===== config.mk =====
export PLATFORM = ihp-sg13g2
export DESIGN_NAME = fios_operand_port
export DESIGN_NICKNAME = d
export VERILOG_FILES = /design/src/rtl/fios_operand_port.sv
export SDC_FILE = /design/constraint.sdc
export NUM_CORES = 1
export LEC_CHECK = 0
export ABC_AREA = 1
export BUFFER_PORTS_ARGS = -buffer_cell sg13g2_buf_2
export CAP_MARGIN = 20
export CORE_UTILIZATION = 54
export CTS_BUF_LIST = sg13g2_buf_4 sg13g2_buf_8 sg13g2_buf_16
export DETAILED_ROUTE_END_ITERATION = 7
export PLACE_DENSITY = 0.81
export SLEW_MARGIN = 20
export SYNTH_ARGS = -nofsm -noshare
export SYNTH_HDL_FRONTEND = slang
export SYNTH_SLANG_ARGS = --single-unit

===== constraint.sdc =====
create_clock -name clock_i -period 1.14 [get_ports clock_i]
set_input_delay 0.057 -clock clock_i [delete_from_list [all_inputs] [get_ports clock_i]]
set_output_delay 0.057 -clock clock_i [all_outputs]
set_load 0.02 [all_outputs]

===== src/rtl/fios_operand_port.sv =====
// Operand/result staging port for a FIOS Montgomery multiplier: host-loaded A/B/P
// word arrays streamed to the multiplier on request, result words captured into R.
module fios_operand_port #(
  parameter int s     = 8,
  parameter int PE_NB = 8
) (
  input  logic                  clock_i,
  input  logic                  reset_n_i,
  input  logic                  load_en_i,
  input  logic [1:0]            load_sel_i,
  input  logic [$clog2(s)-1:0]  load_addr_i,
  input  logic [16:0]           load_data_i,
  input  logic                  go_i,
  output logic                  start_o,
  input  logic                  a_shift_i,
  input  logic                  b_fetch_i,
  input  logic                  p_fetch_i,
  input  logic                  RES_push_i,
  input  logic                  done_i,
  output logic [PE_NB*17-1:0]   a_o,
  output logic [16:0]           b_o,
  output logic [16:0]           p_o,
  input  logic [16:0]           RES_i,
  input  logic [$clog2(s)-1:0]  rd_addr_i,
  output logic [16:0]           rd_data_o,
  output logic                  busy_o,
  output logic                  res_valid_o,
  output logic                  err_o
);

  localparam int AW  = $clog2(s);
  localparam int RW  = $clog2(s + 1);
  localparam int NA  = (s + PE_NB - 1) / PE_NB;
  localparam int AIW = $clog2(NA + 1);

  typedef enum logic [1:0] {IDLE, START, RUN, DONE} state_t;

  state_t          r_state;
  logic            r_start;
  logic            r_busy;
  logic            r_res_valid;
  logic            r_err;
  logic [AIW-1:0]  r_a_idx;
  logic [AW-1:0]   r_b_idx;
  logic [AW-1:0]   r_p_idx;
  logic [RW-1:0]   r_r_idx;
  logic [16:0]     r_b_o;
  logic [16:0]     r_p_o;
  logic [16:0]     r_rd_data;

  logic [16:0] r_a_mem [s];
  logic [16:0] r_b_mem [s];
  logic [16:0] r_p_mem [s];
  logic [16:0] r_r_mem [s];

  logic          w_run;
  logic          w_load_ok;
  logic          w_push_ok;
  logic [RW-1:0] w_r_after;

  assign w_run     = (r_state == RUN);
  assign w_load_ok = load_en_i && (r_state == IDLE || r_state == DONE) &&
                     (load_sel_i != 2'd3) && (32'(load_addr_i) < 32'(s));
  assign w_push_ok = w_run && RES_push_i && (r_r_idx < RW'(s));
  // r_idx as it will stand after this edge, so done_i sees a same-cycle push
  assign w_r_after = r_r_idx + RW'(w_push_ok);

  // Word arrays carry no reset so they can map onto plain storage.
  always_ff @(posedge clock_i) begin
    if (w_load_ok) begin
      case (load_sel_i)
        2'd0:    r_a_mem[load_addr_i] <= load_data_i;
        2'd1:    r_b_mem[load_addr_i] <= load_data_i;
        2'd2:    r_p_mem[load_addr_i] <= load_data_i;
        default: ;
      endcase
    end
    if (w_push_ok) begin
      r_r_mem[r_r_idx[AW-1:0]] <= RES_i;
    end
  end

  always_ff @(posedge clock_i or negedge reset_n_i) begin
    if (!reset_n_i) begin
      r_state     <= IDLE;
      r_start     <= 1'b0;
      r_busy      <= 1'b0;
      r_res_valid <= 1'b0;
      r_err       <= 1'b0;
      r_a_idx     <= '0;
      r_b_idx     <= '0;
      r_p_idx     <= '0;
      r_r_idx     <= '0;
      r_b_o       <= '0;
      r_p_o       <= '0;
      r_rd_data   <= '0;
    end else begin
      r_rd_data <= (32'(rd_addr_i) < 32'(s)) ? r_r_mem[rd_addr_i] : 17'd0;
      case (r_state)
        IDLE, DONE: begin
          if (go_i) begin
            r_state     <= START;
            r_start     <= 1'b1;
            r_busy      <= 1'b1;
            r_res_valid <= 1'b0;
            r_err       <= 1'b0;
            r_a_idx     <= '0;
            r_b_idx     <= '0;
            r_p_idx     <= '0;
            r_r_idx     <= '0;
          end
        end
        START: begin
          r_state <= RUN;
          r_start <= 1'b0;
        end
        RUN: begin
          if (a_shift_i && (r_a_idx < AIW'(NA))) begin
            r_a_idx <= r_a_idx + AIW'(1);
          end
          if (b_fetch_i) begin
            r_b_o   <= r_b_mem[r_b_idx];
            r_b_idx <= (r_b_idx == AW'(s - 1)) ? '0 : r_b_idx + AW'(1);
          end
          if (p_fetch_i) begin
            r_p_o   <= r_p_mem[r_p_idx];
            r_p_idx <= (r_p_idx == AW'(s - 1)) ? '0 : r_p_idx + AW'(1);
          end
          if (w_push_ok) begin
            r_r_idx <= w_r_after;
          end else if (RES_push_i) begin
            r_err <= 1'b1;
          end
          if (done_i) begin
            r_state     <= DONE;
            r_busy      <= 1'b0;
            r_res_valid <= 1'b1;
            if (w_r_after != RW'(s)) begin
              r_err <= 1'b1;
            end
          end
        end
        default: r_state <= IDLE;
      endcase
    end
  end

  // Words past the end of A read as zero so a partial last group is padded.
  for (genvar gi = 0; gi < PE_NB; gi++) begin : g_a_word
    logic [31:0] w_idx;
    assign w_idx = 32'(r_a_idx) * 32'(PE_NB) + 32'(gi);
    assign a_o[gi*17 +: 17] = (w_idx < 32'(s)) ? r_a_mem[w_idx[AW-1:0]] : 17'd0;
  end

  assign start_o     = r_start;
  assign busy_o      = r_busy;
  assign res_valid_o = r_res_valid;
  assign err_o       = r_err;
  assign b_o         = r_b_o;
  assign p_o         = r_p_o;
  assign rd_data_o   = r_rd_data;

endmodule


===== ihp-sg13g2_excerpts/config.mk =====
# From ihp-sg13g2/config.mk (excerpt)
# The design's config.mk overrides what is set with ?=.
export DONT_USE_CELLS += \
sg13g2_lgcp_1 \
sg13g2_sighold \
sg13g2_slgcp_1 \
sg13g2_dfrbp_2
export IO_PLACER_V ?= Metal2
export IO_PLACER_H ?= Metal3
export CORE_MARGIN ?= 17.5
export PLACE_DENSITY ?= 0.65
export MIN_ROUTING_LAYER    ?= Metal2
export MAX_ROUTING_LAYER    ?= Metal5

===== ihp-sg13g2_excerpts/tech.lef =====
# From ihp-sg13g2/lef/sg13g2_tech.lef (excerpt)
LAYER Metal1
  TYPE ROUTING ;
  DIRECTION HORIZONTAL ;
  PITCH 0.42 ;
  WIDTH 0.16 ;
END Metal1
LAYER Metal2
  TYPE ROUTING ;
  DIRECTION VERTICAL ;
  PITCH 0.48 ;
  WIDTH 0.20 ;
END Metal2
LAYER Metal3
  TYPE ROUTING ;
  DIRECTION HORIZONTAL ;
  PITCH 0.42 ;
  WIDTH 0.20 ;
END Metal3
LAYER Metal4
  TYPE ROUTING ;
  DIRECTION VERTICAL ;
  PITCH 0.48 ;
  WIDTH 0.20 ;
END Metal4
LAYER Metal5
  TYPE ROUTING ;
  DIRECTION HORIZONTAL ;
  PITCH 0.42 ;
  WIDTH 0.20 ;
END Metal5
# From ihp-sg13g2/lef/sg13g2_stdcell.lef (excerpt)
SITE CoreSite
  CLASS CORE ;
  SIZE 0.48 BY 3.78 ;
END CoreSite

===== ihp-sg13g2_excerpts/setRC.tcl =====
# From ihp-sg13g2/setRC.tcl (excerpt)
# Resistance in kohm and capacitance in pF, per um of wire. Final timing uses extracted values instead.
set_layer_rc -layer Metal2 -resistance 2.53519E-03 -capacitance 1.69121E-04
set_layer_rc -layer Metal3 -resistance 1.54329E-03 -capacitance 1.82832E-04
set_layer_rc -layer Metal4 -resistance 6.31424E-04 -capacitance 1.66454E-04
set_layer_rc -layer Metal5 -resistance 6.84051E-04 -capacitance 8.57431E-05
set_wire_rc -signal -resistance 2.07259E-03 -capacitance 1.73072E-04
set_wire_rc -clock -resistance 2.48603E-03 -capacitance 1.44812E-04

===== ihp-sg13g2_excerpts/cells.lib =====
/* An excerpt, not the whole library; the values are those that the flow read. It holds, for a
   selection of cell families, the type with the most total area after synthesis of run 1. Some
   cells of the worst setup path after layout of run 1 are included. Delay tables are given for some
   arcs of that path, cut to the rows and columns near its slews and loads. Other cells, attributes
   and tables are omitted. */
/* ihp-sg13g2/lib/sg13g2_stdcell_typ_1p20V_25C.lib */
library (sg13g2_stdcell_typ_1p20V_25C) {
  delay_model : table_lookup;
  capacitive_load_unit (1,pf);
  leakage_power_unit : "1pW";
  time_unit : "1ns";
  voltage_unit : "1V";
  input_threshold_pct_fall : 50;
  input_threshold_pct_rise : 50;
  nom_temperature : 25;
  nom_voltage : 1.2;
  output_threshold_pct_fall : 50;
  output_threshold_pct_rise : 50;
  slew_lower_threshold_pct_fall : 20;
  slew_lower_threshold_pct_rise : 20;
  slew_upper_threshold_pct_fall : 80;
  slew_upper_threshold_pct_rise : 80;
  operating_conditions (sg13g2_stdcell_typ_1p20V_25C) {
    process : 1;
    temperature : 25;
    voltage : 1.2;
  }
  lu_table_template (TIMING_DELAY_7x7ds1) {
    variable_1 : input_net_transition;
    variable_2 : total_output_net_capacitance;
  }
  cell (sg13g2_buf_16) {
    area : 45.36;
    cell_leakage_power : 1385.39;
    pin (X) {
      direction : "output";
      function : "A";
    }
    pin (A) {
      direction : "input";
      capacitance : 0.0170499;
      rise_capacitance : 0.0173358;
      fall_capacitance : 0.016764;
    }
  }
  cell (sg13g2_buf_8) {
    area : 23.5872;
    pin (X) {
      direction : "output";
      function : "A";
      timing () {
        related_pin : "A";
        timing_sense : positive_unate;
        timing_type : combinational;
        cell_rise (TIMING_DELAY_7x7ds1) {
          index_1 ("0.0186, 0.0966");
          index_2 ("0.001, 0.1872");
          values ( \
            "0.0558704, 0.128711", \
            "0.0936785, 0.167695" \
          );
        }
      }
    }
    pin (A) {
      direction : "input";
      capacitance : 0.00856578;
      rise_capacitance : 0.00870885;
      fall_capacitance : 0.00842272;
    }
  }
  cell (sg13g2_dfrbpq_1) {
    area : 48.9888;
    cell_leakage_power : 510.516;
    pin (Q) {
      direction : "output";
      function : "IQ";
    }
    pin (CLK) {
      direction : "input";
      capacitance : 0.00276968;
      rise_capacitance : 0.00296935;
      fall_capacitance : 0.00253673;
    }
    pin (D) {
      direction : "input";
      capacitance : 0.00141962;
      rise_capacitance : 0.00140953;
      fall_capacitance : 0.00142972;
    }
    pin (RESET_B) {
      direction : "input";
      capacitance : 0.00508666;
      rise_capacitance : 0.00509659;
      fall_capacitance : 0.00507838;
    }
    ff (IQ,IQN) {
      clear : "RESET_B'";
      clocked_on : "CLK";
      next_state : "D";
    }
  }
  cell (sg13g2_inv_2) {
    area : 7.2576;
    pin (Y) {
      direction : "output";
      function : "!(A)";
      timing () {
        related_pin : "A";
        timing_sense : negative_unate;
        timing_type : combinational;
        cell_fall (TIMING_DELAY_7x7ds1) {
          index_1 ("0.0186, 0.0966");
          index_2 ("0.001, 0.0468, 0.078");
          values ( \
            "0.0173028, 0.0716669, 0.106156", \
            "0.0342181, 0.117249, 0.15504" \
          );
        }
      }
    }
    pin (A) {
      direction : "input";
      capacitance : 0.00567488;
      rise_capacitance : 0.0057764;
      fall_capacitance : 0.00557335;
    }
  }
  cell (sg13g2_nand2_1) {
    area : 7.2576;
    cell_leakage_power : 81.2456;
    pin (Y) {
      direction : "output";
      function : "!(A*B)";
    }
    pin (A) {
      direction : "input";
      capacitance : 0.00288593;
      rise_capacitance : 0.00292764;
      fall_capacitance : 0.00284422;
    }
    pin (B) {
      direction : "input";
      capacitance : 0.00297812;
      rise_capacitance : 0.00309603;
      fall_capacitance : 0.0028602;
    }
  }
  cell (sg13g2_nand2_2) {
    area : 10.8864;
    pin (Y) {
      direction : "output";
      function : "!(A*B)";
      timing () {
        related_pin : "B";
        timing_sense : negative_unate;
        timing_type : combinational;
        cell_fall (TIMING_DELAY_7x7ds1) {
          index_1 ("0.0186, 0.0966");
          index_2 ("0.001, 0.0468");
          values ( \
            "0.0335398, 0.133185", \
            "0.0573555, 0.170153" \
          );
        }
      }
    }
    pin (A) {
      direction : "input";
      capacitance : 0.00559162;
      rise_capacitance : 0.00568422;
      fall_capacitance : 0.00549903;
    }
    pin (B) {
      direction : "input";
      capacitance : 0.00571313;
      rise_capacitance : 0.00595231;
      fall_capacitance : 0.00547395;
    }
  }
  cell (sg13g2_nor2_2) {
    area : 10.8864;
    pin (Y) {
      direction : "output";
      function : "!(A+B)";
      timing () {
        related_pin : "B";
        timing_sense : negative_unate;
        timing_type : combinational;
        cell_rise (TIMING_DELAY_7x7ds1) {
          index_1 ("0.0186, 0.0966, 0.174");
          index_2 ("0.001, 0.0234");
          values ( \
            "0.0310609, 0.0993172", \
            "0.0515849, 0.133242", \
            "0.062146, 0.161613" \
          );
        }
      }
    }
    pin (A) {
      direction : "input";
      capacitance : 0.00580332;
      rise_capacitance : 0.0057576;
      fall_capacitance : 0.00584904;
    }
    pin (B) {
      direction : "input";
      capacitance : 0.00560432;
      rise_capacitance : 0.00575112;
      fall_capacitance : 0.00545751;
    }
  }
  cell (sg13g2_o21ai_1) {
    area : 9.072;
    cell_leakage_power : 126.64;
    pin (Y) {
      direction : "output";
      function : "!((A1+A2)*B1)";
      timing () {
        related_pin : "A2";
        timing_sense : negative_unate;
        timing_type : combinational;
        cell_rise (TIMING_DELAY_7x7ds1) {
          index_1 ("0.0186, 0.0966, 0.174");
          index_2 ("0.001, 0.0234");
          values ( \
            "0.0584838, 0.216364", \
            "0.0878974, 0.251992", \
            "0.108542, 0.286795" \
          );
        }
      }
    }
    pin (A1) {
      direction : "input";
      capacitance : 0.00337155;
      rise_capacitance : 0.00346418;
      fall_capacitance : 0.00327892;
    }
    pin (A2) {
      direction : "input";
      capacitance : 0.0033406;
      rise_capacitance : 0.00352754;
      fall_capacitance : 0.00315366;
    }
    pin (B1) {
      direction : "input";
      capacitance : 0.00320963;
      rise_capacitance : 0.00329962;
      fall_capacitance : 0.00311964;
    }
  }
}

# Cells and area after synthesis of run 1, for the excerpt's cell types
[synth_cells_by_type] lib_cell="dfrbpq_1" n=612 area_um2=29981.1
[synth_cells_by_type] lib_cell="o21ai_1" n=703 area_um2=6377.6
[synth_cells_by_type] lib_cell="nand2_1" n=418 area_um2=3033.7
[synth_cells_by_type] lib_cell="nand2_2" n=199 area_um2=2166.4
[synth_cells_by_type] lib_cell="buf_16" n=40 area_um2=1814.4
[synth_cells_by_type] lib_cell="buf_8" n=28 area_um2=660.4
[synth_cells_by_type] lib_cell="inv_2" n=11 area_um2=79.8
[synth_cells_by_type] lib_cell="nor2_2" n=2 area_um2=21.8
[synth_cells_by_type] lib_cell="other types (22)" n=999 area_um2=8856.9
[synth_cells_by_type] lib_cell="total" n=3012 area_um2=52992.2

# Worst setup path after layout of run 1, arc by arc
# With extracted wires. A load is pins plus wire; the timer also models wire resistance, so a delay can differ from the table's value at that load.
[layout_path_start] path_type="register -> register" launch_clk_at_ns=0.3227
[layout_path_arcs] lib_cell="dfrbpq_2" arc="CLK -> Q" edges="rise -> rise" input_wire_delay_ns=0.0000 input_transition_ns=0.0236 fanout=3 load_cap_pF=0.0164 cell_delay_ns=0.1940
[layout_path_arcs] lib_cell="inv_2" arc="A -> Y" edges="rise -> fall" input_wire_delay_ns=0.0001 input_transition_ns=0.0462 fanout=2 load_cap_pF=0.0101 cell_delay_ns=0.0360
[layout_path_arcs] lib_cell="nand2_2" arc="A -> Y" edges="fall -> rise" input_wire_delay_ns=0.0001 input_transition_ns=0.0253 fanout=2 load_cap_pF=0.0099 cell_delay_ns=0.0352
[layout_path_arcs] lib_cell="nand2_2" arc="B -> Y" edges="rise -> fall" input_wire_delay_ns=0.0000 input_transition_ns=0.0348 fanout=2 load_cap_pF=0.0199 cell_delay_ns=0.0806
[layout_path_arcs] lib_cell="inv_4" arc="A -> Y" edges="fall -> rise" input_wire_delay_ns=0.0004 input_transition_ns=0.0726 fanout=2 load_cap_pF=0.0161 cell_delay_ns=0.0408
[layout_path_arcs] lib_cell="nand3_1" arc="A -> Y" edges="rise -> fall" input_wire_delay_ns=0.0004 input_transition_ns=0.0323 fanout=1 load_cap_pF=0.0065 cell_delay_ns=0.0825
[layout_path_arcs] lib_cell="buf_4" arc="A -> X" edges="fall -> fall" input_wire_delay_ns=0.0000 input_transition_ns=0.0836 fanout=2 load_cap_pF=0.0221 cell_delay_ns=0.1082
[layout_path_arcs] lib_cell="nor2_2" arc="B -> Y" edges="fall -> rise" input_wire_delay_ns=0.0006 input_transition_ns=0.0326 fanout=1 load_cap_pF=0.0133 cell_delay_ns=0.0734
[layout_path_arcs] lib_cell="buf_8" arc="A -> X" edges="rise -> rise" input_wire_delay_ns=0.0002 input_transition_ns=0.0722 fanout=8 load_cap_pF=0.0673 cell_delay_ns=0.1076
[layout_path_arcs] lib_cell="nand2_2" arc="A -> Y" edges="rise -> fall" input_wire_delay_ns=0.0014 input_transition_ns=0.0468 fanout=1 load_cap_pF=0.0160 cell_delay_ns=0.0706
[layout_path_arcs] lib_cell="buf_8" arc="A -> X" edges="fall -> fall" input_wire_delay_ns=0.0004 input_transition_ns=0.1203 fanout=8 load_cap_pF=0.1240 cell_delay_ns=0.1493
[layout_path_arcs] lib_cell="buf_16" arc="A -> X" edges="fall -> fall" input_wire_delay_ns=0.0045 input_transition_ns=0.0654 fanout=8 load_cap_pF=0.0548 cell_delay_ns=0.0949
[layout_path_arcs] lib_cell="o21ai_1" arc="A2 -> Y" edges="fall -> rise" input_wire_delay_ns=0.0008 input_transition_ns=0.0271 fanout=1 load_cap_pF=0.0121 cell_delay_ns=0.1404
[layout_capture] arrival_time_ns=1.5455 required_time_ns=1.3280 setup_slack_ns=-0.2175

==> results of run 1 <==
-- cells by family after synthesis --
family,after synthesis
flops,612
simple gates,1125
buf+inv,420
compound gates,836
other cells,1
xor+xnor,1
mux,17
-- final timing paths --
check                              start             end  depth (start not counted)
max in group asynchronous      reset_n_i      r_r_idx[1]                          3
min in group asynchronous      reset_n_i      r_b_idx[0]                          1
min                             RES_i[3]   r_r_mem[5][3]                          3
min reg2reg                r_r_mem[1][0]   r_r_mem[1][0]                          2
max reg2reg                   r_state[1]  r_a_mem[0][15]                         12
max                           r_state[1]  r_a_mem[0][15]                         12
-- per-stage QoR --
stage	worst slack [ns]	total power, mW	setup TNS (ns)
6_report	-0.217	76.4	-45.06
5_1_grt	-0.211	79.0	-60.93
4_1_cts	-0.0839	75.3	-14.57
3_5_place_dp	-0.135	56.1	-31.17
3_3_place_gp	-0.104	55.5	-10.20
2_1_floorplan	0.0412	50.1	0
-- metal layers --
metal   vias up  wire length [um]  GRT usage
Metal2    11700             64000      0.309
Metal3     1106             51700      0.190
Metal5        -               110          0
Metal4       20              7910    0.00319
Metal1    12200                 -          -
-- layout make-up --
cell class	instances	share of cell area
clock inverters	1	0.000159
tie cells	544	0.0576
multi-input cells	1979	0.262
clock buffers	97	0.0642
flip-flops and latches	612	0.437
repair buffers	799	0.166
inverters	155	0.0129
-- worst max-delay path, delay by kind of cell (launching register included) --
| kind | cells | cell delay [ns] |
|---|---|---|
| compound gates | 1 | 0.14 |
| buf+inv | 6 | 0.54 |
| flops | 1 | 0.19 |
| simple gates | 5 | 0.34 |
-- registers in the layout, indices dropped and copies added (netlist names) --
register     flops
r_a_mem        136
r_b_mem        136
r_p_mem        136
r_r_mem        136
b_o             17
p_o             17
rd_data_o       17
r_r_idx          4
r_b_idx          3
r_p_idx          3
r_state          2
busy_o           1
err_o            1
r_a_idx          1
res_valid_o      1
start_o          1
-- timing repair --
action / CTS / global route
resized for setup: 184 / 102
hold buffers: 11 / 3
setup endpoints to repair: 613 / 647
setup buffers: 34 / 23
pin swaps: 8 / 15
endpoints found under the hold margin: 30 / 7
-- layout by cell type (no fill, tap or decap), types with 122 or more instances in the layout --
| cell | synthesis | routed |
|---|---|---|
| buf_8 | 28 | 122 |
| nand2_2 | 199 | 243 |
| o21ai_1 | 703 | 703 |
| buf_2 | 61 | 319 |
| buf_1 | 92 | 210 |
| nor2b_1 | 136 | 136 |
| inv_1 | 142 | 140 |
| tiehi | 1 | 544 |
| buf_16 | 40 | 159 |
| dfrbpq_1 | 612 | 607 |
| nand2_1 | 418 | 374 |
| nand2b_1 | 151 | 151 |
| nand3_1 | 131 | 131 |
-- power breakdown --
part           switching, mW  internal, mW  total (mW)
registers               3.00          38.6        41.6
logic                   9.02          6.94        16.0
clock network           6.49          12.4        18.9
==> summary.txt, run 1 <==
Routing
  • DRT antenna net count: 0
  • DRT Pass-1 Iters: 5
  • DRC Markers: 0
  • Routed via count: 25000
  • Final WL: 124 mm
  • Post-DR wirelength/cell: 29.5 um
  • Initial DRC count: 1873
  • DR vias/cell: 5.98

Outcome
  • Failing checks: fanout limit, setup timing
  • Outcome: finished with violations

STA
  • Post-route minimum period: 1.36 ns
  • Final setup viols: 540
  • Tightest Pin Transition: 0.561 ns
  • F_max: 0.737 GHz
  • Final WS setup: -0.217 ns
  • Worst slew margin: 0.776
  • Final Hold Fails: 0
  • WHS: ~0.065 ns
  • Fin crit share: 1.19
  • Final Skew: 0.0239 ns
  • Slew Limit Fails: 0
  • Max-fanout violation count: 1
  • Unrepaired setup endpoints after global routing: true

Logic synthesis
  • Synth cell types: 30
  • Share of the synthesized area in the top cell type: 0.566
  • Warnings, synthesis: 1
  • Dominant cell by count in the synthesized netlist: o21ai_1
  • Sequential-to-total area share from yosys stat: 0.566
  • Largest family of logic cells by synthesized area: simple AND/OR/NAND/NOR gates
  • Simple-Gate Fraction of Synth Area: 0.184
  • Post-Syn Instances: 3012
  • Cell taking the most area after synthesis: dfrbpq_1
  • Post-synthesis compound-gate area fraction: 0.145
  • Mux cell area share after synthesis: 0.00582
  • Xor and xnor fraction of the mapped netlist area: 0.000274
  • Synth Cell Area: 0.0530 mm2
  • Synth top area cells: dfrbpq_1 (57%), o21ai_1 (12%), nand2_1 (5.7%), nand2_2 (4.1%), buf_16 (3.4%)
  • Most used DFF post-synth: dfrbpq_1
  • Top post-synthesis cells by count: o21ai_1 (703), dfrbpq_1 (612), nand2_1 (418)
  • Post-synthesis register bit count: 612
  • Synthesized area per cell: around 18 um2

Run
  • Max Cap Viol: 0

Placed design
  • Placed inst area: 0.0606 mm2
  • RD Place Congestion: 0.522
  • IO Port Bufs: 241
  • Dpl hpwl: 82.9 mm
  • Placed cell count: 4020

Pwr
  • Worst VDD drop: about 0.022 V
  • Pwr/cell area: 1110 mW/mm2
  • Leakage Power: 2400 nW

Clock network
  • Sink Count: roughly 610
  • CTS tree: built
  • Inserted Clock Buffers: 94
  • Latest clock arrival within the worst-skew pair: 0.35 ns
  • Reg clk slew, reported paths: about 0.03 ns
  • CTS HTree Levels: 4
  • CTS root buffer: buf_16
  • CTS Buffer Depth: 3

Cells and area
  • Register area: 0.0300 mm2
  • Filler Cell Count: 3950
  • Final net count: 4236
  • Share of layout cells above drive strength 1: 0.225
  • Finished Core Util: 0.707
  • # diodes: 0
  • Area Overhead vs Synth: 29.4%
  • Fin cells: 4187
  • Final instance area: 0.0686 mm2
  • Multi-input combinational cell area: 0.0180 mm2

Global route
  • Initial antenna violation count: 0
  • First-pass GRT wire length: approximately 180 mm
  • Largest net degree at the start of global routing: 17
  • Gr usage total: 0.123
  • Congestion Overflow GR: 0
  • Vias in the first global route: ~24000

Hold path
  • Hold Crit Class: in -> reg

Die
  • TAP cells: 0
  • Die Span Y: 348 um
  • Top Ports: 242
  • Die width: 348 um
  • Rows: 82
  • Initial core utilization: 0.546
  • Core area: slightly below 0.1 mm2
  • Die ar.: 0.121 mm2

Worst setup path
  • CP required: between 1 and 1.5 ns
  • CP dominant cell by count: nand2_2
  • Max incr delay on CP: 0.19 ns
  • R2R Setup Slk: -0.22 ns
  • CP max FO: 8
  • CP cell instances: inv_2 > nand2_2 > nand2_2 > inv_4 > nand3_1 > buf_4 > nor2_2 > buf_8 > nand2_2 > buf_8 > buf_16 > o21ai_1
  • Critical path type: reg -> reg
  • Critical path's slowest cell: dfrbpq_2
  • Crit. End Element: flip-flop
  • Critical Path AT: between 1.5 and 2 ns
  • Crit path launch type: flip-flop
Note: power is estimated with default switching activity, not from simulation.
==> run 2, diff against run 1 <==
--- a/config.mk
+++ b/config.mk
@@ -12,6 +12,7 @@
 export CTS_BUF_LIST = sg13g2_buf_4 sg13g2_buf_8 sg13g2_buf_16
 export DETAILED_ROUTE_END_ITERATION = 7
 export PLACE_DENSITY = 0.81
+export RECOVER_POWER = 100
 export SLEW_MARGIN = 20
 export SYNTH_ARGS = -nofsm -noshare
 export SYNTH_HDL_FRONTEND = slang
==> summary.txt, run 2 (synthesis results as in run 1) <==
Outcome
  • Outcome: finished with violations (unchanged)
  • Failing checks: fanout limit, setup timing (unchanged)

Clock network
  • Reg clk slew, reported paths: 0.03 ns (about the same)
  • CTS HTree Levels: 4 (unchanged)
  • CTS Buffer Depth: 3 (unchanged)
  • CTS tree: built (unchanged)
  • Inserted Clock Buffers: 94 (unchanged)
  • CTS root buffer: buf_16 (unchanged)
  • Sink Count: 612 (unchanged)
  • Latest clock arrival within the worst-skew pair: 0.35 ns (about the same)

Worst setup path
  • Max incr delay on CP: 0.19 ns (about the same)
  • Critical path's slowest cell: dfrbpq_2 (unchanged)
  • CP max FO: 8 (unchanged)
  • CP cell instances: inv_2 > nand2_2 > nand2_2 > inv_4 > nand3_1 > buf_4 > nor2_2 > buf_8 > nand2_2 > buf_8 > buf_16 > o21ai_1 (unchanged)
  • CP dominant cell by count: nand2_2 (unchanged)
  • Critical path type: reg -> reg (unchanged)
  • R2R cell count: 12 (unchanged)
  • CP required: 1.33 ns (about the same)
  • Buf+Inv Stages, Crit Path: 6 (unchanged)
  • Crit path launch type: flip-flop (unchanged)
  • Critical Path Stages: 12 (unchanged)
  • Crit. End Element: flip-flop (unchanged)
  • CP top delay family: buffers and inverters (unchanged)
  • Critical Path AT: 1.55 ns (about the same)

STA
  • Slew Limit Fails: 0 (unchanged)
  • Worst slew margin: 0.783 (was 0.776)
  • Final Hold Fails: 0 (unchanged)
  • Final WS setup: -0.218 ns (was -0.217 ns)
  • Final setup viols: 533 (was 540)
  • Tightest Pin Transition: 0.544 ns (was 0.561 ns)
  • F_max: 0.736 GHz (was 0.737 GHz)
  • Final Skew: 0.0244 ns (was 0.0239 ns)
  • Fin crit share: 1.19 (about the same)
  • Unrepaired setup endpoints after global routing: true (unchanged)
  • Setup TNS after final layout: -43.43 ns (was -45.06 ns)
  • Post-route minimum period: 1.36 ns (about the same)
  • WHS: 0.0648 ns (was 0.0646 ns)
  • Max-fanout violation count: 1 (unchanged)

Die
  • Die Span Y: 348 um (unchanged)
  • Core area: 0.0970 mm2 (unchanged)
  • Rows: 82 (unchanged)
  • Die width: 348 um (unchanged)
  • TAP cells: 0 (unchanged)
  • Die ar.: 0.121 mm2 (unchanged)
  • Top Ports: 242 (unchanged)
  • Initial core utilization: 0.546 (unchanged)

Routing
  • DRC Markers: 0 (unchanged)
  • WL Metal2: 64.1 mm (was 64.0 mm)
  • DRT antenna net count: 0 (unchanged)
  • Metal3 WL: 51.8 mm (was 51.7 mm)
  • Final WL: 124 mm (about the same)
  • Highest Signal Layer: Metal5 (unchanged)
  • DR vias/cell: 6.00 (was 5.98)
  • Initial DRC count: 1777 (was 1873)
  • DRT Pass-1 Iters: 7 (was 5)
  • Post-DR wirelength/cell: 29.6 um (was 29.5 um)
  • Routed via count: 25100 (was 25000)
  • Metal4 wire len: 7.79 mm (was 7.91 mm)

Cells and area
  • Commonest non-fill, non-tap cell in the layout: o21ai_1 (unchanged)
  • # diodes: 0 (unchanged)
  • Filler Cell Count: 3977 (was 3950)
  • Area Overhead vs Synth: 29.2% (was 29.4%)
  • Most frequent cells in the layout: o21ai_1 (703), dfrbpq_1 (607), tiehi (544) (unchanged)
  • Final instance area: 0.0684 mm2 (was 0.0686 mm2)
  • Register area: 0.0300 mm2 (unchanged)
  • Finished Core Util: 0.706 (was 0.707)
  • Fin cells: 4187 (unchanged)
  • Share of layout cells above drive strength 1: 0.210 (was 0.225)
  • Multi-input combinational cell area: 0.0180 mm2 (unchanged)
  • Final net count: 4236 (unchanged)

Pwr
  • Pwr/cell area: 1110 mW/mm2 (about the same)
  • Worst VDD drop: 0.0220 V (was 0.0219 V)
  • Leakage Power: 2400 nW (about the same)
  • Post-layout power: 76.2 mW (was 76.4 mW)

Placed design
  • Dpl hpwl: 82.9 mm (unchanged)
  • IO Port Bufs: 241 (unchanged)
  • RD Place Congestion: 0.522 (unchanged)
  • Setup WS pre-CTS: -0.135 ns (unchanged)
  • Placed inst area: 0.0606 mm2 (unchanged)
  • Placed cell count: 4020 (unchanged)

Hold path
  • Hold Crit Class: in -> reg (unchanged)
  • Hold-critical path depth: 3 (unchanged)

Global route
  • Initial antenna violation count: 0 (unchanged)
  • Largest net degree at the start of global routing: 17 (unchanged)
  • Gr usage total: 0.123 (unchanged)
  • First-pass GRT wire length: 176 mm (unchanged)
  • Congestion Overflow GR: 0 (unchanged)
  • Vias in the first global route: 23800 (unchanged)

Run
  • Max Cap Viol: 0 (unchanged)
run 2: layout make-up:
cell class,instances,share of cell area
Clock buffer,97,0.0643
Inverter,155,0.0129
Tie cell,544,0.0577
Sequential cell,612,0.438
Multi-Input combinational cell,1979,0.262
Timing Repair Buffer,799,0.164
Clock inverter,1,0.000159
run 2: repair_timing:
item / 4_1_cts / 5_1_grt
setup endpoints to repair: 613 / 647
setup buffers: 34 / 23
pin swaps: 8 / 15
endpoints found under the hold margin: 30 / 7
hold buffers: 11 / 3
resized for setup: 184 / 102
run 2: worst paths after layout:
kind	start	slack [ns]	end
max	r_state[1]	-0.22	r_a_mem[0][15]
min	RES_i[3]	0.06	r_r_mem[5][3]
max reg2reg	r_state[1]	-0.22	r_a_mem[0][15]
min reg2reg	r_r_mem[1][0]	0.28	r_r_mem[1][0]
max in group asynchronous	reset_n_i	0.20	r_r_idx[3]
min in group asynchronous	reset_n_i	0.22	r_b_idx[0]
run 2: metal layers:
layer | vias to the layer above | track usage
Metal5 | - | 0
Metal4 | 17 | 0.00319
Metal3 | 1078 | 0.190
Metal2 | 11800 | 0.309
Metal1 | 12200 | -
run 2: worst register-to-register path, stage by stage, from the launching register on:
cell,delay (ns)
dfrbpq_2,0.19
inv_2,0.04
nand2_2,0.04
nand2_2,0.08
inv_4,0.04
nand3_1,0.08
buf_4,0.11
nor2_2,0.08
buf_8,0.11
nand2_2,0.07
buf_8,0.15
buf_16,0.10
o21ai_1,0.14
run 2: where the power goes:
| part | switching [mW] | internal (mW) |
|---|---|---|
| Clock | 6.49 | 12.4 |
| Combinational | 9.01 | 6.80 |
| Sequential | 3.00 | 38.6 |
| Total | 18.5 | 57.7 |
==> run 3, diff against run 2 <==
--- a/config.mk
+++ b/config.mk
@@ -5,13 +5,12 @@
 export SDC_FILE = /design/constraint.sdc
 export NUM_CORES = 1
 export LEC_CHECK = 0
-export ABC_AREA = 1
 export BUFFER_PORTS_ARGS = -buffer_cell sg13g2_buf_2
 export CAP_MARGIN = 20
-export CORE_UTILIZATION = 54
+export CORE_UTILIZATION = 53
 export CTS_BUF_LIST = sg13g2_buf_4 sg13g2_buf_8 sg13g2_buf_16
 export DETAILED_ROUTE_END_ITERATION = 7
-export PLACE_DENSITY = 0.81
+export PLACE_DENSITY = 0.8
 export RECOVER_POWER = 100
 export SLEW_MARGIN = 20
 export SYNTH_ARGS = -nofsm -noshare
==> summary.txt, run 3 <==
Outcome
  • Outcome: finished with violations (unchanged)
  • Failing checks: fanout limit, setup timing (unchanged)

Routing
  • DRT antenna net count: 0 (unchanged)
  • Metal4 wire len: 3.32 mm (was 7.79 mm)
  • Metal3 WL: 43.4 mm (was 51.8 mm)
  • Routed via count: 18600 (was 25100)
  • DR vias/cell: 5.93 (was 6.00)
  • DRT Pass-1 Iters: 4 (was 7)
  • DRC Markers: 0 (unchanged)
  • Final WL: 104 mm (was 124 mm)
  • Post-DR wirelength/cell: 33.0 um (was 29.6 um)
  • WL Metal2: 56.9 mm (was 64.1 mm)
  • Initial DRC count: 1027 (was 1777)

Cells and area
  • Final net count: 3186 (was 4236)
  • Final instance area: 0.0667 mm2 (was 0.0684 mm2)
  • Share of layout cells above drive strength 1: 0.197 (was 0.210)
  • Area Overhead vs Synth: 32.3% (was 29.2%)
  • # diodes: 0 (unchanged)
  • Filler Cell Count: 3474 (was 3977)
  • Fin cells: 3137 (was 4187)
  • Commonest non-fill, non-tap cell in the layout: dfrbpq_1 (was o21ai_1)
  • Most frequent cells in the layout: dfrbpq_1 (608), mux2_1 (594), tiehi (544) (was o21ai_1 (703), dfrbpq_1 (607), tiehi (544))

Logic synthesis
  • Synth top area cells: dfrbpq_1 (59%), mux2_1 (21%), mux4_1 (5.1%), nor2b_1 (2.6%), buf_1 (2.0%) (was dfrbpq_1 (57%), o21ai_1 (12%), nand2_1 (5.7%), nand2_2 (4.1%), buf_16 (3.4%))
  • Simple-Gate Fraction of Synth Area: 0.0565 (was 0.184)
  • Top post-synthesis cells by count: dfrbpq_1 (612), mux2_1 (594), nor2b_1 (145) (was o21ai_1 (703), dfrbpq_1 (612), nand2_1 (418))
  • Synth Cell Area: 0.0504 mm2 (was 0.0530 mm2)
  • Post-synthesis register bit count: 612 (unchanged)
  • Post-synthesis compound-gate area fraction: 0.0291 (was 0.145)
  • Synth cell types: 29 (was 30)
  • Share of the synthesized area in the top cell type: 0.595 (was 0.566)
  • Cell taking the most area after synthesis: dfrbpq_1 (unchanged)
  • Mux cell area share after synthesis: 0.265 (was 0.00582)
  • Xor and xnor fraction of the mapped netlist area: 0.00144 (was 0.000274)
  • Post-Syn Instances: 2007 (was 3012)
  • Dominant cell by count in the synthesized netlist: dfrbpq_1 (was o21ai_1)
  • Warnings, synthesis: 1 (unchanged)
  • Most used DFF post-synth: dfrbpq_1 (unchanged)
  • Synthesized area per cell: 25.1 um2 (was 17.6 um2)
  • Sequential-to-total area share from yosys stat: 0.595 (was 0.566)
  • Largest family of logic cells by synthesized area: multiplexers (was simple AND/OR/NAND/NOR gates)

Clock network
  • CTS tree: built (unchanged)
  • Latest clock arrival within the worst-skew pair: 0.34 ns (was 0.35 ns)
  • CTS HTree Levels: 4 (unchanged)
  • Reg clk slew, reported paths: 0.02 ns (was 0.03 ns)
  • CTS Buffer Depth: 3 (unchanged)
  • CTS root buffer: buf_16 (unchanged)
  • Inserted Clock Buffers: 94 (unchanged)
  • Sink Count: 612 (unchanged)

Die
  • Die width: 343 um (was 348 um)
  • Top Ports: 242 (unchanged)
  • Initial core utilization: 0.535 (was 0.546)
  • Die ar.: 0.118 mm2 (was 0.121 mm2)
  • Core area: 0.0942 mm2 (was 0.0970 mm2)
  • Rows: 81 (was 82)
  • Die Span Y: 343 um (was 348 um)
  • TAP cells: 0 (unchanged)

Worst setup path
  • Crit path to: r_b_mem[6][0] (was r_a_mem[0][15])
  • Crit. End Element: flip-flop (unchanged)
  • CP required: 1.35 ns (was 1.33 ns)
  • R2R Setup Slk: -0.16 ns (was -0.22 ns)
  • R2R cell count: 9 (was 12)
  • Crit path launch type: flip-flop (unchanged)
  • Critical Path AT: 1.52 ns (was 1.55 ns)
  • Critical path type: reg -> reg (unchanged)
  • CP max FO: 7 (was 8)
  • RR Endpoint: r_b_mem[6][0] (was r_a_mem[0][15])
  • Crit path from: r_state[1] (unchanged)
  • Reg2reg start: r_state[1] (unchanged)

Run
  • Max Cap Viol: 0 (unchanged)

STA
  • Tightest Pin Transition: 0.474 ns (was 0.544 ns)
  • Final WS setup: -0.162 ns (was -0.218 ns)
  • Final setup viols: 487 (was 533)
  • Setup TNS after final layout: -34.29 ns (was -43.43 ns)
  • Slew Limit Fails: 0 (unchanged)
  • Worst slew margin: 0.811 (was 0.783)
  • Final Skew: 0.0230 ns (was 0.0244 ns)
  • Max-fanout violation count: 1 (unchanged)
  • Fin crit share: 1.14 (was 1.19)
  • Final Hold Fails: 0 (unchanged)
  • Post-route minimum period: 1.30 ns (was 1.36 ns)
  • Unrepaired setup endpoints after global routing: true (unchanged)
  • F_max: 0.768 GHz (was 0.736 GHz)

Placed design
  • IO Port Bufs: 241 (unchanged)
  • Dpl hpwl: 70.4 mm (was 82.9 mm)
  • Placed inst area: 0.0585 mm2 (was 0.0606 mm2)
  • RD Place Congestion: 0.567 (was 0.522)
  • Placed cell count: 2902 (was 4020)

Global route
  • Initial antenna violation count: 0 (unchanged)
  • Gr usage total: 0.106 (was 0.123)
  • First-pass GRT wire length: 147 mm (was 176 mm)
  • Vias in the first global route: 19400 (was 23800)
  • Congestion Overflow GR: 0 (unchanged)
  • Largest net degree at the start of global routing: 17 (unchanged)

Pwr
  • Post-layout power: 78.5 mW (was 76.2 mW)
  • Pwr/cell area: 1180 mW/mm2 (was 1110 mW/mm2)
  • Leakage Power: 2400 nW (about the same)
  • Worst VDD drop: 0.0155 V (was 0.0220 V)

Hold path
  • Hold Crit Class: in -> reg (unchanged)
## run 3: worst min path at each step
stage | start | to | slack, ns | cells after the start
after floorplan | reset_n_i | b_o[0] | 0.15 | 0
after global placement | done_i | r_state[0] | 0.26 | 3
after detailed placement | done_i | r_state[0] | 0.25 | 3
after CTS | reset_n_i | r_a_idx | 0.005 | 1
after global routing | load_data_i[11] | r_a_mem[4][11] | 0.006 | 2
final | load_data_i[11] | r_a_mem[4][11] | 0.05 | 2
## run 3: layer usage
layer | vias to the layer above | global-route usage | share of wire
Metal1 | 9318 | - | -
Metal2 | 8802 | 0.265 | 0.55
Metal3 | 466 | 0.168 | 0.42
Metal4 | 7 | 0.00107 | 0.032
Metal5 | - | 0 | 0.00019
## run 3: timing repair
| action | in CTS | in global routing |
|---|---|---|
| pin swaps | 14 | 6 |
| setup endpoints to repair | 614 | 700 |
| resized for setup | 165 | 125 |
| hold buffers | 38 | 3 |
| hold endpoints to repair | 192 | 6 |
| setup buffers | 36 | 66 |
## run 3: per-stage QoR
stage	worst slack [ns]	hold slack (ns)	util
3_3_place_gp	-0.141	0.261	0.621
6_report	-0.162	0.0472	0.708
3_5_place_dp	-0.149	0.253	0.621
2_1_floorplan	-0.102	0.154	-
5_1_grt	-0.213	0.00599	0.708
4_1_cts	-0.108	0.00451	0.693
## run 3: worst max-delay path, stage by stage, from the launching register on
cell and delay, ns:
dfrbpq_2 0.19, xnor2_1 0.11, buf_8 0.12, nand4_1 0.13
buf_4 0.13, nor2_2 0.07, buf_8 0.11, buf_2 0.08
buf_8 0.08, mux2_1 0.17
## run 3: logic make-up (layout without fill, tap and decap cells)
group                  count (synthesis)  after routing
flip-flops                           612            612
AO/OA/AOI/OAI                        146            146
buffers and inverters                258            845
other                                  1            544
XOR/XNOR                               5              5
multiplexers                         662            662
AND/OR/NAND/NOR                      323            323
## run 3: final cells by class
type / instances / area, um2 / area share
Clock inverter: 1 / 10.9 / 0.000163
Tie cell: 544 / 3950 / 0.0592
Timing Repair Buffer: 716 / 10100 / 0.152
Sequential cell: 612 / 30000 / 0.450
Multi-Input combinational cell: 1136 / 18100 / 0.271
Inverter: 31 / 169 / 0.00253
Clock buffer: 97 / 4400 / 0.0660
## run 3: power by group
group,internal [mW],switching (mW)
Clock,12.4,6.34
Sequential,39.2,2.95
Combinational,10.0,7.56
Total,61.6,16.9
